`src/rtl/uart_pkg.sv`:
```
// Shared UART definitions: frame states, parity modes and the parity helper
// used by both the configurable transmitter and the future receiver.
package uart_pkg;

  typedef enum logic [2:0] {
    ST_IDLE   = 3'd0,
    ST_START  = 3'd1,
    ST_DATA   = 3'd2,
    ST_PARITY = 3'd3,
    ST_STOP   = 3'd4
  } uart_state_e;

  localparam logic [1:0] PAR_NONE = 2'b00;
  localparam logic [1:0] PAR_EVEN = 2'b01;
  localparam logic [1:0] PAR_ODD  = 2'b10;

  localparam int MAX_DATA_W = 9;

  // Narrower words are zero-extended by the caller; zeros do not change the XOR.
  function automatic logic parity_bit(input logic [MAX_DATA_W-1:0] data,
                                      input logic [1:0]            mode);
    parity_bit = (mode == PAR_ODD) ? ~(^data) : (^data);
  endfunction

  // Mode 2'b11 is reserved and behaves as no parity.
  function automatic logic parity_on(input logic [1:0] mode);
    parity_on = (mode != PAR_NONE) && (mode != 2'b11);
  endfunction

endpackage

```
`src/rtl/uart_tx_cfg.sv`:
```
// Configurable UART transmitter: DATA_W data bits, runtime parity and stop
// bits, valid/ready input with a one-word holding register for gapless frames.
module uart_tx_cfg
  import uart_pkg::*;
#(
  parameter int DATA_W = 8
) (
  input  logic              clk,
  input  logic              rst,
  input  logic              tick,
  input  logic [1:0]        cfg_parity,
  input  logic              cfg_stop2,
  input  logic              tx_valid,
  output logic              tx_ready,
  input  logic [DATA_W-1:0] tx_data,
  output logic              tx,
  output logic              tx_busy,
  output logic              tx_done
);

  if (DATA_W < 5 || DATA_W > MAX_DATA_W) begin : g_bad_width
    $error("uart_tx_cfg: DATA_W must be within 5..9");
  end

  localparam logic [3:0] LAST_BIT = 4'(DATA_W);

  uart_state_e             state;
  logic                    hold_full;
  logic [DATA_W-1:0]       hold_data;
  logic [DATA_W-1:0]       shifter;
  logic [3:0]              count;
  logic                    use_par;
  logic                    par_bit;
  logic                    stop2_lat;
  logic                    stop_second;
  logic [MAX_DATA_W-1:0]   hold_ext;
  logic                    accept;
  logic                    stop_end;
  logic                    load;
  logic                    shift_en;

  always_comb begin
    hold_ext                 = '0;
    hold_ext[DATA_W-1:0]     = hold_data;
  end

  // A frame ends on the STOP tick unless the first of two stop bits is ending.
  assign stop_end = (state == ST_STOP) && !(stop2_lat && !stop_second);
  assign load     = tick && hold_full && ((state == ST_IDLE) || stop_end);
  assign accept   = tx_valid && !hold_full;
  assign shift_en = tick && ((state == ST_START) ||
                             ((state == ST_DATA) && (count < LAST_BIT)));

  assign tx_ready = !hold_full;
  assign tx_busy  = (state != ST_IDLE) || hold_full;

  always_ff @(posedge clk or posedge rst) begin
    if (rst) begin
      state       <= ST_IDLE;
      hold_full   <= 1'b0;
      count       <= '0;
      tx          <= 1'b1;
      tx_done     <= 1'b0;
      use_par     <= 1'b0;
      par_bit     <= 1'b0;
      stop2_lat   <= 1'b0;
      stop_second <= 1'b0;
    end else begin
      tx_done <= tick && stop_end;

      if (load)        hold_full <= 1'b0;
      else if (accept) hold_full <= 1'b1;

      if (load) begin
        use_par     <= parity_on(cfg_parity);
        par_bit     <= parity_bit(hold_ext, cfg_parity);
        stop2_lat   <= cfg_stop2;
        stop_second <= 1'b0;
        count       <= '0;
        tx          <= 1'b0;
        state       <= ST_START;
      end else if (tick) begin
        case (state)
          ST_IDLE: tx <= 1'b1;
          ST_START: begin
            tx    <= shifter[0];
            count <= 4'd1;
            state <= ST_DATA;
          end
          ST_DATA: begin
            if (count < LAST_BIT) begin
              tx    <= shifter[0];
              count <= count + 4'd1;
            end else if (use_par) begin
              tx    <= par_bit;
              state <= ST_PARITY;
            end else begin
              tx    <= 1'b1;
              state <= ST_STOP;
            end
          end
          ST_PARITY: begin
            tx    <= 1'b1;
            state <= ST_STOP;
          end
          ST_STOP: begin
            tx <= 1'b1;
            if (stop2_lat && !stop_second) stop_second <= 1'b1;
            else                           state       <= ST_IDLE;
          end
          default: begin
            tx    <= 1'b1;
            state <= ST_IDLE;
          end
        endcase
      end
    end
  end

  // Word storage carries no reset; hold_full alone says whether it is valid.
  always_ff @(posedge clk) begin
    if (accept) hold_data <= tx_data;
    if (load)
      shifter <= hold_data;
    else if (shift_en)
      shifter <= shifter >> 1;
  end

endmodule

```
`config.mk`:
```
export PLATFORM = asap7
export DESIGN_NAME = uart_tx_cfg
export DESIGN_NICKNAME = d
export VERILOG_FILES = /design/src/rtl/uart_pkg.sv /design/src/rtl/uart_tx_cfg.sv
export SDC_FILE = /design/constraint.sdc
export NUM_CORES = 1
export LEC_CHECK = 0
export BUFFER_PORTS_ARGS = -buffer_cell BUFx2_ASAP7_75t_R
export CORE_UTILIZATION = 53
export CORNER = TC
export CTS_CLUSTER_SIZE = 8
export DETAILED_ROUTE_END_ITERATION = 8
export GPL_ROUTABILITY_DRIVEN = 0
export GPL_TIMING_DRIVEN = 0
export PLACE_DENSITY = 0.77
export SLEW_MARGIN = 20
export SYNTH_ARGS = -nofsm -noshare
export SYNTH_HDL_FRONTEND = slang
export SYNTH_SLANG_ARGS = --single-unit
export TNS_END_PERCENT = 5
```
`constraint.sdc`:
```
# times in ps, capacitances in fF
create_clock -name clk -period 230 [get_ports clk]
set_input_delay 46 -clock clk [delete_from_list [all_inputs] [get_ports clk]]
set_output_delay 46 -clock clk [all_outputs]
set_load 2 [all_outputs]
```
==> run metrics, run 1 <==
Slew Viols, Final 0; initial core utilization 55.7%; R2R cell count 7; Commonest cells post-synth INVx1, NAND2x1, OA21x2, AO21x1, DFFHQNx1; setup TNS -214 ps; number of synthesis warnings 1; # port buffers 17; Worst Path Buf+Inv 3; CP cell instances BUFx6f > AND4x1 > INVx1 > BUFx3; vias in the first global route 1517; minimum clock period 251 ps; post-route ant nets 0; Worst VDD drop 0.00604 V; cell depth of the worst hold path 2; final non-filler cell total 272; xor and xnor area share after synthesis 5.97%; CTS Buffer Depth 2; stages on the worst setup path 4; crit path max fanout 8; drt first pass iters 2; core box area 43.4 um2; Sink Count 30; WHS 10.2 ps; Primary FF master, synth DFFHQNx1; asr flop ratio synth 46.7%; Placed Cells 256; largest net degree at the start of global routing 15; largest family of logic cells by synthesized area compound AO/OA/AOI/OAI gates; Crit-path slowest cell DFFASRHQNx1; max-capacitance violation count 0; Worst path top cell family by delay flip-flops; Fin Clk Skew 5.54 ps; synth top area cells DFFASRHQNx1, DFFHQNx1, OA21x2; GR Layer Usage M2 14.2%; slew of the pin with the lowest slew margin 124 ps; Place WS -30.6 ps; CTS clk-pin slew, worst paths 29 ps; Tcrit/Tclk final 109%; Die Area 76.6 um2; Cell Pwr Density 33300 nW/um2; CTS H-tree lvls 2; M4 GRT Util 2.95%; critical path class register to output pin; DRT iter0 DRCs 23; CTS Buf Count 5; DIE HEIGHT 8.75 um; critical path required time 184 ps; Root Driver BUFx2; Setup Viol. Count Final 17; IO Count 19; peak per-stage delay on the critical path 65 ps; failing checks negative setup slack; grt M3 use 12.5%; Synth Area per Inst 0.136 um2; Total GRT Usage 6.57%; Layout Nets 238; Worst setup EP type output pin; post-synthesis adder-cell area fraction 0%; crit path DAT 205 ps; Synth Cell Area 24.2 um2; final setup margin -21.2 ps; Inserted Diodes 0; Startpoint Class register; Max Clock Freq 3.98 GHz; synthesized flop and latch total 30; Fillers 221; post-synthesis compound-gate area fraction 22.6%; worst skew pair latency 52 ps; drt via density 6.06; Leakage 22.7 nW; Vias 1649; Gate Count Post-Synth 178; synth unique cells 31; Util after Layout 67.2%; Hold Path Class primary input to register; Die Width 8.75 um; Slew HR 61.1%; hold_buf cts 0; DRC viols 0; post-synthesis sequential area ratio 41.3%; first-pass GRT wire length 649 um; DPL Wire Length 286 um; synthesis-to-layout area growth 20.8%; RSZ-0062 raised after global routing yes; outcome complete, but fails checks; Simple-Gate Fraction of Synth Area 21.1%; share of cells above drive strength 1 41.1%; CTS tree done; WL/cell 1.45 um; gr busiest metal M2; Hold Vio Cnt, Final 0; total length of routed wires 394 um; post-synth top area share 22.0%; cell taking the most area after synthesis DFFASRHQNx1; grt ovf 0; row count 24
## flip-flops by register name, summed over array words and instances, names as in the netlist, 3 cells and up
register and flops:
shifter 8, count 4, state 3, hold_data 8
## layout make-up
type | count | area (um2) | share of cell area [%]
multi-input combinational | 114 | 12.1 | 41.6
sequential | 30 | 9.97 | 34.2
timing repair buffer | 25 | 2.07 | 7.10
tap | 48 | 1.40 | 4.80
buffer | 9 | 1.30 | 4.45
inverter | 24 | 1.06 | 3.65
tie | 14 | 0.612 | 2.10
clock buffer | 6 | 0.481 | 1.65
clock inverter | 2 | 0.146 | 0.500
## kinds of logic (layout without fill, tap and decap cells)
group / after synthesis / count (layout)
xor gates and xnor gates: 9 / 9
AOI/OAI and AO/OA: 50 / 50
and+or+nand+nor: 55 / 55
DFF: 30 / 30
buffers and inverters: 33 / 66
other: 1 / 14
## placed cells by master, fill, tap and decap left out, types with 3 or more instances in the layout
cell / synthesis / routed
TIEHIx1: 1 / 14
DFFASRHQNx1: 14 / 14
AO21x1: 16 / 16
OA21x2: 23 / 23
BUFx6f: 3 / 8
AND3x1: 10 / 10
XNOR2x2: 6 / 6
INVx1: 23 / 23
NAND2x1: 23 / 22
XOR2x2: 3 / 3
NOR2x1: 6 / 5
BUFx2: 4 / 22
OR3x1: 4 / 3
NAND2x2: 2 / 3
BUFx3: 1 / 8
DFFHQNx1: 16 / 16
AND2x2: 4 / 4
## timing repair
action / CTS / global route
pin swaps: 6 / 3
gates resized for setup: 4 / 4
setup endpoints to repair: 21 / 21
hold endpoints to repair: 0 / 0
setup buffers: 6 / 2
cloned: 0 / 0
## metrics by stage
step / power (W) / cell area [um2]
floorplan: 0.000787 / 24.9
global placement: 0.000829 / 27.5
detailed placement: 0.000838 / 27.5
CTS: 0.000955 / 28.8
global route: 0.00100 / 29.2
finish: 0.000971 / 29.2
## routing by layer
metal | wire length [um] | share of wire, %
M7 | 0 | 0
M6 | 0 | 0
M5 | 15 | 3.8
M4 | 30 | 7.6
M3 | 193 | 49
M2 | 155 | 39
## path summary, 6_finish.rpt
kind	to	start	slack, ps
worst min-delay path	tx	tick	10
max in group asynchronous	tx	rst	151
worst min register to register	tx	tx	55
worst max-delay path	tx_busy	state[1]	-21
min in group asynchronous	count[1]	rst	18
worst max register to register	shifter[1]	state[2]	-21
## power by group
part	internal, W	switching [W]	total, W
registers	0.000258	0.0000573	0.000315
logic	0.000329	0.000238	0.000567
clock network	0.0000335	0.0000559	0.0000893
total	0.000620	0.000351	0.000971
Power figures use the tool's default switching activity.
==> run 2, diff against run 1 <==
--- a/config.mk
+++ b/config.mk
@@ -7,5 +7,5 @@
 export LEC_CHECK = 0
 export BUFFER_PORTS_ARGS = -buffer_cell BUFx2_ASAP7_75t_R
-export CORE_UTILIZATION = 53
+export CORE_UTILIZATION = 58
 export CORNER = TC
 export CTS_CLUSTER_SIZE = 8
@@ -13,5 +13,5 @@
 export GPL_ROUTABILITY_DRIVEN = 0
 export GPL_TIMING_DRIVEN = 0
-export PLACE_DENSITY = 0.77
+export PLACE_DENSITY = 0.8
 export SLEW_MARGIN = 20
 export SYNTH_ARGS = -nofsm -noshare
==> constraint.sdc (replaced) <==
# times in ps, capacitances in fF
create_clock -name clk -period 280 [get_ports clk]
set_input_delay 56 -clock clk [delete_from_list [all_inputs] [get_ports clk]]
set_output_delay 56 -clock clk [all_outputs]
set_load 0.5 [all_outputs]
==> run metrics, run 2 (synthesis results as in run 1) <==
crit path DAT 304 ps (+99 ps); RR Endpoint count[3]; P_int 0.000492 W (-21%); most frequent cells in the layout BUFx2, INVx1, OA21x2, NAND2x1; row count 23 (-4.2%); Flop pwr share 33.8% (+1.4 points); Tcrit/Tclk final 96.0%; max-capacitance violation count 0 (unchanged); Vias 1544 (-6.4%); stages on the worst setup path 7 (+3); Worst VDD drop 0.00774 V (+28%); Hold Path Class primary input to register; Fin Clk Skew 4.01 ps (-1.53 ps); Die Width 8.45 um (-3.4%); # port buffers 17 (unchanged); Die Area 71.5 um2 (-6.7%); DPL Wire Length 294 um (+3.0%); Crit-path slowest cell DFFASRHQNx1; DRT iter0 DRCs 9 (-61%); Hold Vio Cnt, Final 0 (unchanged); initial core utilization 60.5% (+4.9 points); Worst Setup SP state[2]; worst skew pair latency 50 ps (-2 ps); critical path required time 315 ps (+131 ps); CTS clk-pin slew, worst paths 28 ps (about the same); vias in the first global route 1513 (-0.26%); Inserted Diodes 0 (unchanged); synthesis-to-layout area growth 16.2%; DIE HEIGHT 8.45 um (-3.4%); hold_buf cts 0 (unchanged); Post-CTS Setup Inserts 0 (-6); total length of routed wires 369 um (-6.3%); peak per-stage delay on the critical path 65 ps (about the same); Worst Setup EP count[3]; sw power 0.000269 W (-23%); Register Area 9.97 um2 (unchanged); Post-CTS Resized 0 (-4); CTS Buf Count 5 (unchanged); minimum clock period 269 ps; M4 wire len 34 um (+13%); Layout Nets 230 (-3.4%); M3 WL 179 um (-7.3%); setup TNS 0 ps (+214 ps); Cell Pwr Density 27100 nW/um2 (-19%); outcome completed; Total GRT Usage 7.34% (+0.77 points); Comb power frac 55.2% (-3.2 points); Fillers 214 (-3.2%); slew of the pin with the lowest slew margin 121 ps (-3.58 ps); Worst Path Buf+Inv 2 (-1); Largest regs hold_data x8, shifter x8, count x4; CP cell instances BUFx6f > NOR2x1 > AO211x2 > AO31x2 > BUFx12f > NOR2x2 > AOI21x1; reg2reg setup slack 11 ps (+32 ps); drt first pass iters 4 (+2); IO Count 19 (unchanged); R2R cell count 7 (unchanged); Slew HR 62.2% (+1.1 points); sw frac 35.3% (-0.85 points); critical path class register to register; post-route ant nets 0 (unchanged); first-pass GRT wire length 641 um (-1.2%); CTS tree done; Sink Count 30 (unchanged); share of cells above drive strength 1 37.5% (-3.6 points); wl on M2 147 um (-5.2%); Slew Viols, Final 0 (unchanged); Reg-to-Reg Start state[2]; Setup Viol. Count Final 0 (-17); core box area 39.9 um2 (-8.0%); Leakage 20.9 nW (-8.0%); crit path max fanout 10 (+2); largest net degree at the start of global routing 15 (unchanged); Worst path top cell family by delay compound AO/OA/AOI/OAI gates; DRC viols 0 (unchanged); RSZ-0062 raised after global routing no; multi-input logic area 12.0 um2 (-1.1%); Root Driver BUFx2; Power Total 0.000761 W (-22%); grt ovf 0 (unchanged); CTS Buffer Depth 2 (unchanged); Max Clock Freq 3.72 GHz; Worst setup EP type register; most common cell after layout, fill and taps aside BUFx2; WL/cell 1.41 um (-2.8%); drt via density 5.89 (-2.8%); part of the power in the clock network 11.1% (+1.9 points); Startpoint Class register; CTS H-tree lvls 2 (unchanged)
[run 2: cell count changes in the layout (fill, tap and decap cells not counted)]
| cell | delta |
|---|---|
| BUFx2 | +5 |
| BUFx6f | -5 |
| NOR2x1 | +1 |
| OR3x1 | +1 |
| BUFx10 | +1 |
| NAND2x2 | -1 |
| BUFx3 | -7 |
| INVx3 | -2 |
| NOR2x2 | -1 |
| OR3x2 | -1 |
| NAND2x1 | +1 |
[run 2: per-layer routing]
layer,track usage (%),part of all wire (%),up-vias
M3,14.5,49,74
M4,3.60,9.2,7
M2,15.6,40,826
M6,0,0,0
M5,2.39,2.2,0
M7,0,0,-
M1,-,-,637
[run 2: worst register-to-register path, stage delays in order, from the launching register on]
cell and delay (ps):
DFFASRHQNx1 65, BUFx6f 26, NOR2x1 24, AO211x2 37
AO31x2 46, BUFx12f 31, NOR2x2 12, AOI21x1 14
[run 2: power groups by stage]
| stage | Combinational (W) | Sequential (W) | Clock (W) |
|---|---|---|---|
| finish | 0.000420 | 0.000257 | 0.0000843 |
| global route | 0.000440 | 0.000260 | 0.0000898 |
| CTS | 0.000421 | 0.000257 | 0.0000858 |
| detailed placement | 0.000419 | 0.000262 | 0 |
| global placement | 0.000414 | 0.000260 | 0 |
| floorplan | 0.000381 | 0.000257 | 0 |
[run 2: worst min-delay path by stage]
| stage | slack (ps) | from | to | depth (start not counted) |
|---|---|---|---|---|
| 2_1_floorplan | 51 | tick | tx | 1 |
| 3_3_place_gp | 56 | tx | tx | 1 |
| 3_5_place_dp | 56 | tx | tx | 1 |
| 4_1_cts | 19 | tick | tx | 2 |
| 5_1_grt | 19 | tick | tx | 2 |
| 6_report | 21 | tick | tx | 2 |
[run 2: final cells by class]
class	count	share of cell area, %
plain buffers	9	3.84
clock buffers	8	2.70
inverters	24	3.79
multi-input cells	114	42.8
flip-flops and latches	30	35.5
well taps	46	4.78
tie cells	14	2.18
repair buffers	17	4.42
[run 2: metrics by stage]
step | instance area, um2 | worst slack [ps] | hold WS [ps] | util (%) | std cells
after floorplan | 24.7 | 30.7 | 51.1 | - | 191
after global placement | 27.3 | 14.7 | 55.6 | 68.4 | 254
after detailed placement | 27.3 | 12.7 | 55.9 | 68.4 | 254
after CTS | 28.1 | 13.4 | 19.4 | 70.3 | 262
after global routing | 28.1 | 4.74 | 18.7 | 70.3 | 262
final | 28.1 | 11.2 | 20.7 | 70.3 | 262
==> run 3, diff against run 2 <==
Settings changed: CTS_CLUSTER_SIZE 8 to 10.
Clock period 280 ps to 252 ps, I/O delays scaled along.
==> run metrics, run 3 (synthesis results as in run 1) <==
vias in the first global route 1531 (+1.2%); first-pass GRT wire length 648 um (+1.1%); crit path max fanout 8 (-2); CP cell instances BUFx6f > INVx1 > OR3x1 > AO31x2 > BUFx3 > NAND2x1 > OA21x2; most common cell after layout, fill and taps aside BUFx2; Crit-path slowest cell DFFASRHQNx1; Worst setup EP type register; Worst VDD drop 0.00865 V (+12%); outcome complete, but fails checks; drt via density 5.83 (-0.99%); Worst path top cell family by delay buffers and inverters; DIE HEIGHT 8.45 um (unchanged); post-route ant nets 0 (unchanged); Max Clock Freq 3.94 GHz (+5.9%); max-capacitance violation count 0 (unchanged); Worst Path Buf+Inv 3 (+1); Sink Count 30 (unchanged); final non-filler cell total 266 (+1.5%); grt ovf 0 (unchanged); IO Count 19 (unchanged); Hold Path Class primary input to register; # port buffers 17 (unchanged); DPL Wire Length 294 um (unchanged); Largest regs hold_data x8, shifter x8, count x4; setup TNS -8.00 ps (-8.00 ps); Inserted Diodes 0 (unchanged); Vias 1552 (+0.52%); Tcrit/Tclk final 101% (+4.7 points); critical path required time 290 ps (-25 ps); final setup margin -1.85 ps (-13.0 ps); Comb power frac 56.3% (+1.1 points); initial core utilization 60.5% (unchanged); Leakage 21.7 nW (+4.0%); Setup Viol. Count Final 8 (+8); CTS Buffer Depth 2 (unchanged); Cell Pwr Density 30300 nW/um2 (+12%); Root Driver BUFx2; critical path class register to register; drt first pass iters 3 (-1); Placed Cells 254 (unchanged); worst skew pair latency 50 ps (about the same); core box area 39.9 um2 (unchanged); Fin Clk Skew 4.08 ps (+0.0641 ps); Design Area, Final 28.6 um2 (+1.8%); hold_buf cts 0 (unchanged); Die Width 8.45 um (unchanged); part of the power in the clock network 10.8% (-0.3 points); sw power 0.000305 W (+13%); peak per-stage delay on the critical path 63 ps (-2 ps); synthesis-to-layout area growth 18.3%; CTS tree done; Util after Layout 71.6% (+1.3 points); largest net degree at the start of global routing 15 (unchanged); Slew Viols, Final 0 (unchanged); slew of the pin with the lowest slew margin 121 ps (-0.296 ps); Hold Vio Cnt, Final 0 (unchanged); DRT iter0 DRCs 16 (+7); Place WS -15.3 ps (-28.0 ps); Slew HR 62.3% (+0.093 points); failing checks negative setup slack; share of cells above drive strength 1 39.1% (+1.6 points); RSZ-0062 raised after global routing yes; CTS H-tree lvls 2 (unchanged); sw frac 35.1% (-0.19 points); Placed Area 27.3 um2 (unchanged); Total GRT Usage 7.40% (+0.063 points); DRC viols 0 (unchanged); Startpoint Class register; minimum clock period 254 ps (-15.0 ps); WL/cell 1.40 um (-0.44%); row count 23 (unchanged); Layout Nets 234 (+1.7%); CTS Buf Count 5 (unchanged); P_int 0.000562 W (+14%); most frequent cells in the layout BUFx2, INVx1, OA21x2, NAND2x1; Die Area 71.5 um2 (unchanged); crit path DAT 292 ps (-12 ps); CTS clk-pin slew, worst paths 28 ps (about the same); total length of routed wires 373 um (+1.1%); Flop pwr share 32.9% (-0.9 points)
-- run 3: final timing paths --
| check | startpoint | end | slack (ps) | depth (start not counted) |
|---|---|---|---|---|
| worst max-delay path | state[2] | shifter[0] | -2 | 7 |
| worst min register to register | tx | tx | 54 | 1 |
| worst max register to register | state[2] | shifter[0] | -2 | 7 |
| max in group asynchronous | rst | tx | 170 | 2 |
| min in group asynchronous | rst | count[1] | 23 | 2 |
| worst min-delay path | tick | tx | 15 | 2 |
-- run 3: power groups by stage --
stage,clock (W),combinational [W],sequential [W]
2_1_floorplan,0,0.000424,0.000285
3_3_place_gp,0,0.000460,0.000289
3_5_place_dp,0,0.000466,0.000291
4_1_cts,0.0000953,0.000487,0.000284
5_1_grt,0.0000998,0.000511,0.000288
6_report,0.0000938,0.000488,0.000285
-- run 3: metal layers --
| layer | up-vias | track usage, % | wire length [um] |
|---|---|---|---|
| M1 | 645 | - | - |
| M2 | 830 | 15.7 | 149 |
| M3 | 68 | 14.6 | 182 |
| M4 | 9 | 3.60 | 33 |
| M5 | 0 | 2.39 | 8 |
| M6 | 0 | 0 | 0 |
| M7 | - | 0 | 0 |
-- run 3: worst reg2reg max path, stage delays in order (launching register included) --
cell and delay (ps):
DFFASRHQNx1 63, BUFx6f 25, INVx1 14, OR3x1 44, AO31x2 36, BUFx3 27
NAND2x1 10, OA21x2 23
-- run 3: area by class of cell --
class / instances / area [um2]
plain buffers: 9 / 1.11
well taps: 46 / 1.34
tie cells: 14 / 0.612
flip-flops and latches: 30 / 9.97
inverters: 24 / 1.06
multi-input cells: 114 / 12.1
fillers: 208 / 11.3
repair buffers: 21 / 1.66
clock buffers: 8 / 0.758
-- run 3: repair_timing --
action / in CTS / in global routing
setup endpoints to repair: 16 / 17
resized for setup: 2 / 1
setup buffers: 4 / 0
pin swaps: 2 / 0
-- run 3: stage by stage --
step	total power [W]	hold slack, ps
floorplan	0.000709	45.5
detailed placement	0.000757	55.9
finish	0.000867	15.0
CTS	0.000867	13.8
global route	0.000900	13.1
global placement	0.000749	55.6
